$ cat config.mk
export PLATFORM = asap7
export DESIGN_NAME = button_click_decoder
export DESIGN_NICKNAME = d
export VERILOG_FILES = /design/src/rtl/button_click_decoder.sv
export SDC_FILE = /design/constraint.sdc
export NUM_CORES = 1
export LEC_CHECK = 0
export ABC_AREA = 1
export BUFFER_PORTS_ARGS = -buffer_cell BUFx4_ASAP7_75t_R
export CORE_MARGIN = 1
export CORE_UTILIZATION = 56
export CORNER = BC
export DETAILED_ROUTE_END_ITERATION = 16
export PLACE_DENSITY = 0.87
export SYNTH_ARGS = -nofsm -noshare
export SYNTH_HDL_FRONTEND = slang
export SYNTH_SLANG_ARGS = --single-unit
export TNS_END_PERCENT = 30
$ cat constraint.sdc
# times in ps, capacitances in fF
create_clock -name clk_sys -period 190 [get_ports clk_sys]
set_clock_uncertainty 10 [all_clocks]
set_input_delay 19 -clock clk_sys [delete_from_list [all_inputs] [get_ports clk_sys]]
set_output_delay 19 -clock clk_sys [all_outputs]
set_load 5 [all_outputs]
$ cat src/rtl/button_click_decoder.sv
// rtl/button_click_decoder.sv - groups press pulses arriving within a gap window into one click-count event
module button_click_decoder #(
  parameter int GAP_CYCLES = 16,
  parameter int MAX_CLICKS = 3,
  localparam int CW = $clog2(MAX_CLICKS + 1)
) (
  input  logic          clk_sys,
  input  logic          rst,
  input  logic          press_in,
  output logic          click_valid,
  input  logic          click_ready,
  output logic [CW-1:0] click_count,
  output logic          busy,
  output logic          overflow
);

  localparam int TW = $clog2(GAP_CYCLES);

  typedef enum logic [0:0] {
    IDLE  = 1'b0,
    COUNT = 1'b1
  } state_t;

  state_t          state_q, state_d;
  logic [TW-1:0]   timer_q, timer_d;
  logic [CW-1:0]   cnt_q, cnt_d;
  logic            press_d_q;
  logic            valid_q, valid_d;
  logic [CW-1:0]   count_q, count_d;
  logic            busy_q, busy_d;
  logic            ovf_q, ovf_d;
  logic            press_evt;
  logic            emit;

  assign press_evt = press_in & ~press_d_q;

  always_comb begin
    state_d = state_q;
    timer_d = timer_q;
    cnt_d   = cnt_q;
    emit    = 1'b0;
    unique case (state_q)
      IDLE: begin
        if (press_evt) begin
          state_d = COUNT;
          cnt_d   = CW'(1);
          timer_d = '0;
        end
      end
      COUNT: begin
        // A press in the expiry cycle extends the group rather than closing it.
        if (press_evt) begin
          timer_d = '0;
          if (cnt_q != CW'(MAX_CLICKS)) begin
            cnt_d = cnt_q + 1'b1;
          end
        end else if (timer_q == TW'(GAP_CYCLES - 1)) begin
          emit    = 1'b1;
          state_d = IDLE;
          cnt_d   = '0;
          timer_d = '0;
        end else begin
          timer_d = timer_q + 1'b1;
        end
      end
      default: state_d = IDLE;
    endcase
  end

  always_comb begin
    valid_d = valid_q;
    count_d = count_q;
    ovf_d   = ovf_q;
    busy_d  = (state_d == COUNT);
    if (valid_q && click_ready) begin
      valid_d = 1'b0;
    end
    // Slot is free when empty or being accepted this cycle.
    if (emit) begin
      if (!valid_q || click_ready) begin
        valid_d = 1'b1;
        count_d = cnt_q;
      end else begin
        ovf_d = 1'b1;
      end
    end
  end

  always_ff @(posedge clk_sys or posedge rst) begin
    if (rst) begin
      state_q   <= IDLE;
      timer_q   <= '0;
      cnt_q     <= '0;
      press_d_q <= 1'b0;
      valid_q   <= 1'b0;
      count_q   <= '0;
      busy_q    <= 1'b0;
      ovf_q     <= 1'b0;
    end else begin
      state_q   <= state_d;
      timer_q   <= timer_d;
      cnt_q     <= cnt_d;
      press_d_q <= press_in;
      valid_q   <= valid_d;
      count_q   <= count_d;
      busy_q    <= busy_d;
      ovf_q     <= ovf_d;
    end
  end

  assign click_valid = valid_q;
  assign click_count = count_q;
  assign busy        = busy_q;
  assign overflow    = ovf_q;

endmodule

Word-level counts from Yosys, hierarchy flattened. Cells that the tools add are included.

Register bits: 12. Bits of input ports: 4. Word-level logic and storage cells: 43.

Add/subtract/negate cells: 2. Equal/unequal tests: 5. Muxes and demuxes: 19. Bitwise logic cells: 4. Reduce and logical (&&, ||, !) cells: 6.

Operator list (count): $mux 4 (3); $mux 1 (9); $mux 2 (4); $pmux 4 s2 (1); $add 4x1->4 const B (1); $eq 4x4->1 const B (1); $ne 2x2->1 const B (2); $pmux 2 s2 (1); $reduce_and 2->1 (2); $ne 3x1->1 const B (1); $ne 3x2->1 const B (1); $not 1->1 (3); $reduce_and 3->1 (1); $add 2x1->2 const B (1); $pmux 1 s2 (1); $and 1x1->1 (1); $logic_and 1x1->1 (1); $logic_not 1->1 (1); $logic_or 1x1->1 (1).

Depth between registers and ports, before layout. Gate-level depths: netlist (run 1).

Depth in word-level cells: 5. Mapped depth: 5. Depth with buffers taken out: 5.

Worst setup path after synthesis (run 1). OpenSTA, ideal clock, no wires.

Path type: reg-to-reg. From: register, netlist name busy. To: register cnt_q[0]. Arrival time: 129.8 ps. Path buffers: 0. Path slack: 35.1 ps. Required time: 165.0 ps. Setup time: 15.0 ps. Cell stages (with the launch flop): 6. Cells stage by stage: DFFASRHQNx1 AOI21x1 INVx2 NOR2x2 NOR3x1 NOR2x1.

RTL lines: to (signal assigned) (RTL line 102) `cnt_q <= cnt_d;`; to (decl) (RTL line 26) `logic [CW-1:0] cnt_q, cnt_d;`.

==> impl_results.md, run 1 <==
- Vias in the first global route: 597
- CTS sink count: 12
- Largest net degree at the start of global routing: 13
- Post-synthesis cell area: 9.97 µm²
- Critical-path cell list: AOI21x1 > INVx2 > NOR2x2 > NOR3x1 > NOR2x1
- DRC: 0
- Crit start category: flop
- WL/cell: 1.16 µm
- DP HPWL: 115 µm
- Post-Route WL: 143 µm
- Simple-gate share of the synthesized area: 28.5%
- Worst Tran Pin Value: 72.4 ps
- #FFs+latches synth: 12
- Sequential area share after synthesis: 45.6%
- CTS buffer count: 3
- Max Fclk: 6050 MHz
- Synth top area share: 45.6%
- Compound-Gate Fraction of Synth Area: 17.1%
- Setup TNS: 0 ps
- CTS tree: done
- H-tree lvl count: 1
- Maximum clock path buffer count: 2
- Via count: 611
- Post-DRT Antenna Nets: 0
- CP max FO: 5
- Slew HR: 77.4%
- First drt pass iteration count: 3
- Setup Fix Bufs, Post-CTS: 0
- Max stage delay cell, worst path: DFFASRHQNx1
- Via density: 4.97
- Hold WS: 4.32 ps
- GRT Resource Usage Total: 5.50%
- Synth cell types: 20
- Initial Util: 59.2%
- Largest family of logic cells by synthesized area: simple AND/OR/NAND/NOR gates
- Area leader, netlist: DFFASRHQNx1
- Static leakage power: 5.84 nW
- Syn avg cell area: 0.149 µm²
- Largest stage delay on the critical path: 62 ps
- Setup violators final: 0
- Die X: 6.22 µm
- Async SR Flop Fraction: 100%
- Fin crit share: 87.0%
- Area grow syn2layout: 27.9%
- CP endpoint kind: flop
- DR iter-0 viols: 13
- Worst EP arrival: 173 ps
- Row cnt: 15
- Xor/xnor share of the synthesized area: 1.61%
- Clock transition at path regs: 17 ps
- RSZ-0062 raised after global routing: no
- HP Class: in -> reg
- M4 Wirelength: 15 µm
- CORE AREA: 16.8 µm²
- Max_cap viols: 0
- Period minus WS final: 165 ps
- Die H: 6.22 µm
- # port buffers: 8
- Synth top area cells: DFFASRHQNx1 (46%), NAND3x1 (6.4%), AOI21x1 (5.8%)
- Synth Warn #: 1
- Fin nets: 98
- Layout cell share with drive strength beyond 1: 25.8%
- Adder-cell share of the synthesized area: 0%
- Final GP Congestion: 0.507
- Worst vdd ir: 9.35 mV
- Die ar.: 38.7 µm²
- # IOs: 9
- M2 WL: 50 µm
- Status: finished clean
- Total congestion overflow: 0
- Final hold vios: 0
- Antenna Cells: 0
- Slew Viols, Final: 0
- Crit Path Class: reg -> reg
- First-pass GRT wire length: 245 µm
- Clk root buf: BUFx2
- Data required, critical path: 197 ps
- M3 routed WL: 72 µm
- Commonest cells post-synth: DFFASRHQNx1 (12), INVx1 (12), NOR2x1 (6)
- Main synth FF type: DFFASRHQNx1
- Cell count after synthesis: 67
- Worst-skew pair later-pin latency: 30 ps
- P per Cell Area: 31400 nW/µm²
-- what timing repair did --
item / in CTS / in global routing
gates resized for setup: 0 / 0
endpoints found under the hold margin: 13 / 0
hold buffers: 3 / 0
-- per-layer routing --
layer  share of wire (%)  up-vias  global-route usage (%)
M1                     -      251                       -
M2                    35      330                    11.0
M3                    50       25                    10.3
M4                    10        5                    3.01
M5                   3.5        0                    2.97
M6                     0        0                       0
M7                     0        -                       0
-- state kept, by name, indices dropped and copies added (netlist names) --
register	flops
click_valid	1
press_d_q	1
overflow	1
busy	1
timer_q	4
cnt_q	2
click_count	2
-- critical path: cells and delay by family (launching register included) --
kind	cells	cell delay [ps]
AOI/OAI and AO/OA	1	30
buffers and inverters	1	11
and+or+nand+nor	3	38
DFF	1	62
-- power breakdown --
part / switching (mW) / internal (mW)
Sequential: 0.0361 / 0.124
Combinational: 0.0927 / 0.0704
Clock: 0.0324 / 0.0447
-- metrics by stage --
stage	instances	power (mW)	area [µm²]	utilization, %	setup slack (ps)
2_1_floorplan	78	0.298	10.5	-	35.1
3_3_place_gp	116	0.321	12.1	72.1	30.4
3_5_place_dp	116	0.324	12.1	72.1	28.2
4_1_cts	123	0.401	12.8	75.8	24.5
5_1_grt	123	0.413	12.8	75.8	20.0
6_report	123	0.401	12.8	75.8	24.7
-- placed cells by master (no fill, tap or decap) --
cell | Yosys | routed
NOR2x2 | 3 | 3
NOR3x1 | 2 | 2
NAND2x2 | 2 | 2
NOR2x1 | 6 | 6
INVx4 | 1 | 1
AND3x1 | 1 | 1
BUFx2 | 0 | 6
NAND3x1 | 4 | 4
BUFx4 | 0 | 8
XNOR2x2 | 1 | 1
AO21x1 | 4 | 4
INVx1 | 12 | 12
OR4x1 | 1 | 1
TIEHIx1 | 1 | 12
AOI21x1 | 5 | 5
DFFASRHQNx1 | 12 | 12
NAND2x1 | 5 | 5
OAI21x1 | 3 | 3
AOI211x1 | 1 | 1
INVx2 | 1 | 1
OA21x2 | 1 | 1
BUFx8 | 0 | 1
OAI22x1 | 1 | 1
-- cell type report --
type	count	area, µm²
clock buffer	4	0.394
tap	30	0.875
fill	81	4.08
inverter	14	0.671
multi-input combinational	40	4.71
sequential	12	4.55
tie	12	0.525
timing repair buffer	11	1.04
-- worst paths after layout --
| kind | startpoint | end | slack (ps) | depth (start not counted) |
|---|---|---|---|---|
| worst max register to register | busy$_DFF_PP0_ | cnt_q[1]$_DFFE_PP0P_ | 25 | 5 |
| worst min register to register | timer_q[3]$_DFFE_PP0P_ | timer_q[3]$_DFFE_PP0P_ | 34 | 1 |
| worst max-delay path | busy$_DFF_PP0_ | cnt_q[1]$_DFFE_PP0P_ | 25 | 5 |
| min in group asynchronous | rst | timer_q[3]$_DFFE_PP0P_ | 9 | 3 |
| worst min-delay path | click_ready | overflow$_DFFE_PP0P_ | 4 | 3 |
| max in group asynchronous | rst | timer_q[2]$_DFFE_PP0P_ | 147 | 3 |
-- cells by family (layout without fill, tap and decap cells) --
kind of cell / after synthesis / after routing
and+or+nand+nor: 24 / 24
AOI/OAI and AO/OA: 15 / 15
buffers and inverters: 14 / 29
DFF: 12 / 12
other: 1 / 12
xor gates and xnor gates: 1 / 1
Note: power is estimated with default switching activity, not from simulation.
==> run 2, diff against run 1 <==
Settings changed: SETUP_SLACK_MARGIN set to 40.0.
==> run 2 against run 1 <==
Net effect: worst setup slack improved by 6.2 ps; total power rose by 3.9%; cell count rose by 4.9%; die area did not move; combinational power rose by 12%; cell area rose by 5.1%; sequential power fell by 3%; critical path depth did not move; register-to-register slack improved by 6 ps; clock power rose by 0.6%; maximum frequency rose by 3.9%; global-route usage rose by 0.45 points; critical path type unchanged.
==> impl_results.md, run 2 (synthesized netlist as in run 1, its figures left out) <==
- CP max FO: 5 (unchanged)
- CP endpoint kind: flop (unchanged)
- Die H: 6.22 µm (unchanged)
- Row cnt: 15 (unchanged)
- GR peak layer: M2 (unchanged)
- DRC: 0 (unchanged)
- Via density: 5.12 (was 4.97)
- Fill cells: 76 (was 81)
- M3 Usage GRT: 11.6% (was 10.3%)
- # port buffers: 8 (unchanged)
- Clk root buf: BUFx2 (unchanged)
- CP bufs+invs: 1 (unchanged)
- Max reg flops: 4 (unchanged)
- CORE AREA: 16.8 µm² (unchanged)
- First-pass GRT wire length: 266 µm (was 245 µm)
- GRT M2 Usage: 11.9% (was 11.0%)
- P per Cell Area: 31000 nW/µm² (was 31400 nW/µm²)
- Vias in the first global route: 630 (was 597)
- HP Class: in -> reg (unchanged)
- Period minus WS final: 159 ps (was 165 ps)
- Total congestion overflow: 0 (unchanged)
- Fin crit share: 83.7% (was 87.0%)
- Initial Util: 59.2% (unchanged)
- Worst EP arrival: 167 ps (was 173 ps)
- CTS buffer count: 3 (unchanged)
- WL/cell: 1.25 µm (was 1.16 µm)
- Final hold vios: 0 (unchanged)
- Slew Viols, Final: 0 (unchanged)
- Crit Path Class: reg -> reg (unchanged)
- Critical-path cell list: AOI21x1 > INVx2 > NOR2x2 > NOR3x1 > NOR2x1 (unchanged)
- Worst vdd ir: 9.35 mV (about the same)
- Slew HR: 77.4% (about the same)
- GRT Resource Usage Total: 5.95% (was 5.50%)
- RSZ-0062 raised after global routing: yes (was no)
- Register with the most flip-flops: timer_q (unchanged)
- Max Fclk: 6290 MHz (was 6050 MHz)
- Post-DRT Antenna Nets: 0 (unchanged)
- Worst-skew pair later-pin latency: 30 ps (about the same)
- Fin nets: 104 (was 98)
- Max stage delay cell, worst path: DFFASRHQNx1 (unchanged)
- H-tree lvl count: 1 (unchanged)
- Setup violators final: 0 (unchanged)
- Area grow syn2layout: 34.5% (was 27.9%)
- Die ar.: 38.7 µm² (unchanged)
- Crit start category: flop (unchanged)
- Layout cell share with drive strength beyond 1: 31.3% (was 25.8%)
- DR iter-0 viols: 13 (unchanged)
- Setup TNS: 0 ps (unchanged)
- Worst Tran Pin Value: 72.5 ps (was 72.4 ps)
- Commonest cells after routing, fill and taps aside: INVx1 (12), DFFASRHQNx1 (12), TIEHIx1 (12), BUFx4 (8) (unchanged)
- Post-Route WL: 161 µm (was 143 µm)
- Util after Layout: 79.7% (was 75.8%)
- Status: finished clean (unchanged)
- Data required, critical path: 198 ps (was 197 ps)
- Max_cap viols: 0 (unchanged)
- CTS sink count: 12 (unchanged)
- Antenna Cells: 0 (unchanged)
- Largest net degree at the start of global routing: 13 (unchanged)
- Clock transition at path regs: 17 ps (about the same)
- Static leakage power: 6.53 nW (was 5.84 nW)
- Final GP Congestion: 0.507 (unchanged)
- Hold WS: 4.05 ps (was 4.32 ps)
- Largest stage delay on the critical path: 56 ps (was 62 ps)
- Die X: 6.22 µm (unchanged)
- First drt pass iteration count: 2 (was 3)
- CTS tree: done (unchanged)
- # IOs: 9 (unchanged)
- M4 Usage GRT: 3.24% (was 3.01%)
- Via count: 661 (was 611)
- DP HPWL: 115 µm (unchanged)
- CP top delay family: flip-flops (unchanged)
- Maximum clock path buffer count: 2 (unchanged)
[run 2: changes by cell type in the layout (fill, tap and decap cells not counted), sizes merged]
cell / delta
BUF: +6
[run 2: worst register-to-register path, stage delays in order (launching register included)]
cell         delay (ps)
DFFASRHQNx1          56
AOI21x1              29
INVx2                11
NOR2x2               16
NOR3x1               14
NOR2x1               10
[run 2: final cells by class]
| cell class | instances | area (µm²) | share of cell area [%] |
|---|---|---|---|
| flip-flops and latches | 12 | 4.55 | 33.9 |
| tie cells | 12 | 0.525 | 3.91 |
| inverters | 14 | 0.671 | 5.00 |
| multi-input cells | 40 | 4.84 | 36.1 |
| repair buffers | 17 | 1.56 | 11.6 |
| clock buffers | 4 | 0.394 | 2.93 |
| well taps | 30 | 0.875 | 6.52 |
[run 2: path summary, 6_finish.rpt]
path | from | to | slack (ps) | cells after the start
setup / recovery | busy$_DFF_PP0_ | cnt_q[0]$_DFFE_PP0P_ | 31 | 5
max in group asynchronous | rst | click_count[1]$_DFFE_PP0P_ | 147 | 3
min in group asynchronous | rst | timer_q[0]$_DFFE_PP0P_ | 9 | 3
hold reg to reg | timer_q[3]$_DFFE_PP0P_ | timer_q[3]$_DFFE_PP0P_ | 34 | 1
setup reg to reg | busy$_DFF_PP0_ | cnt_q[0]$_DFFE_PP0P_ | 31 | 5
hold / removal | click_ready | click_count[0]$_DFFE_PP0P_ | 4 | 4
[run 2: repair_timing]
action / 4_1_cts / 5_1_grt
endpoints found under the setup margin: 7 / 6
resized for setup: 1 / 0
hold buffers: 3 / 0
setup buffers: 5 / 1
hold endpoints to repair: 13 / 0
pin swaps: 1 / 0
[run 2: stage by stage]
stage	worst slack (ps)	cell area, µm²	power, mW	std cells
after floorplan	35.1	10.5	0.298	78
after global placement	30.4	12.1	0.321	116
after detailed placement	28.2	12.1	0.324	116
after CTS	33.1	13.3	0.412	128
after global routing	25.5	13.4	0.428	129
final	30.9	13.4	0.416	129
[run 2: power by group]
group	internal [mW]	switching, mW
logic	0.0801	0.103
registers	0.123	0.0321
clock network	0.0448	0.0329
total	0.248	0.168
[run 2: routing by layer]
layer | share of wire [%] | wire length [µm]
M7 | 0 | 0
M6 | 0 | 0
M5 | 2.5 | 4
M4 | 9.3 | 15
M3 | 50 | 80
M2 | 38 | 61
==> run 3, diff against run 2 <==
Clock period 190 ps to 160 ps, I/O delays scaled along.
==> run 3 against run 2 <==
Net effect: clock-buffer cell count is 1 lower; non-clock buffer count rose by 3; sequential power is 19% higher; cell area increased by 0.54%; worst hold slack got worse by 2.3 ps; maximum frequency up 3.1%; total power increased by 11%; largest cell class unchanged; sequential share of layout area down 0.18 points; worst setup slack got worse by 25 ps; die area is the same.
==> impl_results.md, run 3 (synthesized netlist as in run 1, its figures left out) <==
- Util after Layout: 80.1% (was 79.7%)
- CTS buffer count: 3 (unchanged)
- Fill cells: 79 (was 76)
- M3 Usage GRT: 12.4% (was 11.6%)
- CTS tree: done (unchanged)
- Crit start category: flop (unchanged)
- Final GP Congestion: 0.499 (was 0.507)
- WL/cell: 1.19 µm (was 1.25 µm)
- Hold path start: click_ready (unchanged)
- GRT M2 Usage: 12.0% (was 11.9%)
- Worst path depth: 6 (was 5)
- Crit Path Class: reg -> reg (unchanged)
- H-tree lvl count: 1 (unchanged)
- Worst EP arrival: 160 ps (was 167 ps)
- First-pass GRT wire length: 270 µm (was 266 µm)
- R2R Path End: cnt_q[0]$_DFFE_PP0P_ (unchanged)
- CP endpoint kind: flop (unchanged)
- Data required, critical path: 166 ps (was 198 ps)
- Total congestion overflow: 0 (unchanged)
- Post-DRT Antenna Nets: 0 (unchanged)
- Hold Path Stages: 3 (was 4)
- CORE AREA: 16.8 µm² (unchanged)
- Antenna Cells: 0 (unchanged)
- P per Cell Area: 34400 nW/µm² (was 31000 nW/µm²)
- CP max FO: 3 (was 5)
- M4 Usage GRT: 2.43% (was 3.24%)
- Via density: 5.02 (was 5.12)
- Max reg flops: 4 (unchanged)
- Slew Viols, Final: 0 (unchanged)
- DP HPWL: 125 µm (was 115 µm)
- Max_cap viols: 0 (unchanged)
- Flop-to-flop setup slack: 6 ps (was 31 ps)
- Max Fclk: 6480 MHz (was 6290 MHz)
- # port buffers: 8 (unchanged)
- RSZ-0062 raised after global routing: yes (unchanged)
- Seq. cell area: 4.55 µm² (unchanged)
- Initial Util: 59.2% (unchanged)
- GRT Resource Usage Total: 6.07% (was 5.95%)
- Max stage delay cell, worst path: DFFASRHQNx1 (unchanged)
- Slew HR: 77.5% (was 77.4%)
- Vias in the first global route: 637 (was 630)
- Status: finished clean (unchanged)
- Maximum clock path buffer count: 2 (unchanged)
- CP dominant cell by count: AOI21x1
- Area grow syn2layout: 35.2% (was 34.5%)
- # IOs: 9 (unchanged)
- Clock transition at path regs: 15 ps (was 17 ps)
- Largest stage delay on the critical path: 56 ps (about the same)
- CP bufs+invs: 3 (was 1)
- CTS sink count: 12 (unchanged)
- Setup TNS: 0 ps (unchanged)
- Period minus WS final: 154 ps (was 159 ps)
- Hold endpoint: overflow$_DFFE_PP0P_ (was click_count[0]$_DFFE_PP0P_)
- Static leakage power: 7.01 nW (was 6.53 nW)
- Fin nets: 107 (was 104)
- HP Class: in -> reg (unchanged)
- Die ar.: 38.7 µm² (unchanged)
- GR peak layer: M3 (was M2)
- Setup violators final: 0 (unchanged)
- Row cnt: 15 (unchanged)
- Die H: 6.22 µm (unchanged)
- Largest net degree at the start of global routing: 13 (unchanged)
- Worst Tran Pin Value: 72.0 ps (was 72.5 ps)
- Multi-input gate area: 4.71 µm² (was 4.84 µm²)
- Post-Route WL: 156 µm (was 161 µm)
- First drt pass iteration count: 2 (unchanged)
- Worst-skew pair later-pin latency: 30 ps (about the same)
- DR iter-0 viols: 4 (was 13)
- Fin crit share: 96.4% (was 83.7%)
- Commonest cells after routing, fill and taps aside: DFFASRHQNx1 (12), TIEHIx1 (12), INVx1 (11), BUFx3 (8), BUFx4 (7) (was INVx1 (12), DFFASRHQNx1 (12), TIEHIx1 (12), BUFx4 (8))
- Layout cell share with drive strength beyond 1: 32.7% (was 31.3%)
- Final hold vios: 0 (unchanged)
- Reg2reg start: busy$_DFF_PP0_ (unchanged)
- Worst vdd ir: 9.40 mV (was 9.35 mV)
- Via count: 658 (was 661)
- CP top delay family: flip-flops (unchanged)
- Cells on worst reg2reg path: 6 (was 5)
- Clk root buf: BUFx2 (unchanged)
- DRC: 0 (unchanged)
- Critical-path cell list: INVx4 > BUFx3 > AOI21x1 > INVx2 > AOI21x1 > NOR2x1 (was AOI21x1 > INVx2 > NOR2x2 > NOR3x1 > NOR2x1)
- Die X: 6.22 µm (unchanged)
- Register with the most flip-flops: timer_q (unchanged)
## run 3: changes by cell type in the layout (fill, tap and decap cells not counted), sizes merged
cell | previous run | this run
BUF | 21 | 23
## run 3: worst max path at each step
stage                                   start                         end  slack (ps)
after floorplan                busy$_DFF_PP0_        cnt_q[0]$_DFFE_PP0P_           5
after global placement         busy$_DFF_PP0_        cnt_q[1]$_DFFE_PP0P_          11
after detailed placement  press_d_q$_DFF_PP0_  click_count[1]$_DFFE_PP0P_           8
after CTS                      busy$_DFF_PP0_                        busy           7
after global routing           busy$_DFF_PP0_        cnt_q[1]$_DFFE_PP0P_           2
final                          busy$_DFF_PP0_        cnt_q[0]$_DFFE_PP0P_           6
## run 3: metrics by stage
stage	power, mW	cell area (µm²)	std cells	hold slack (ps)	setup slack [ps]
global route	0.480	13.5	131	1.56	1.64
CTS	0.460	13.3	130	1.52	7.05
global placement	0.391	12.6	121	15.7	10.6
finish	0.464	13.5	131	1.78	5.71
floorplan	0.354	10.5	78	-3.97	5.13
detailed placement	0.396	12.6	121	16.2	8.00
## run 3: where the power goes
group          switching (mW)  total (mW)  internal (mW)
clock                  0.0344      0.0598         0.0253
combinational           0.120       0.220         0.0995
sequential             0.0375       0.184          0.147
total                   0.192       0.464          0.272
## run 3: cell type report
class,instances,area share [%]
Multi-Input combinational cell,40,34.9
Sequential cell,12,33.7
Timing Repair Buffer,20,14.3
Tap cell,30,6.49
Inverter,14,5.08
Tie cell,12,3.89
Clock buffer,3,1.62
## run 3: layer usage
metal / vias up / wire length [µm]
M5: 0 / 5
M1: 268 / -
M6: 0 / 0
M2: 349 / 54
M4: 8 / 17
M3: 33 / 79
M7: - / 0
## run 3: worst min-delay path: stages
cell and delay [ps]:
BUFx4 15, NOR2x2 8, AO21x1 15
## run 3: what timing repair did
action / in CTS / in global routing
hold buffers: 3 / 0
endpoints found under the setup margin: 16 / 16
setup buffers: 3 / 1
endpoints found under the hold margin: 13 / 0
gates resized for setup: 2 / 3
pin swaps: 2 / 2
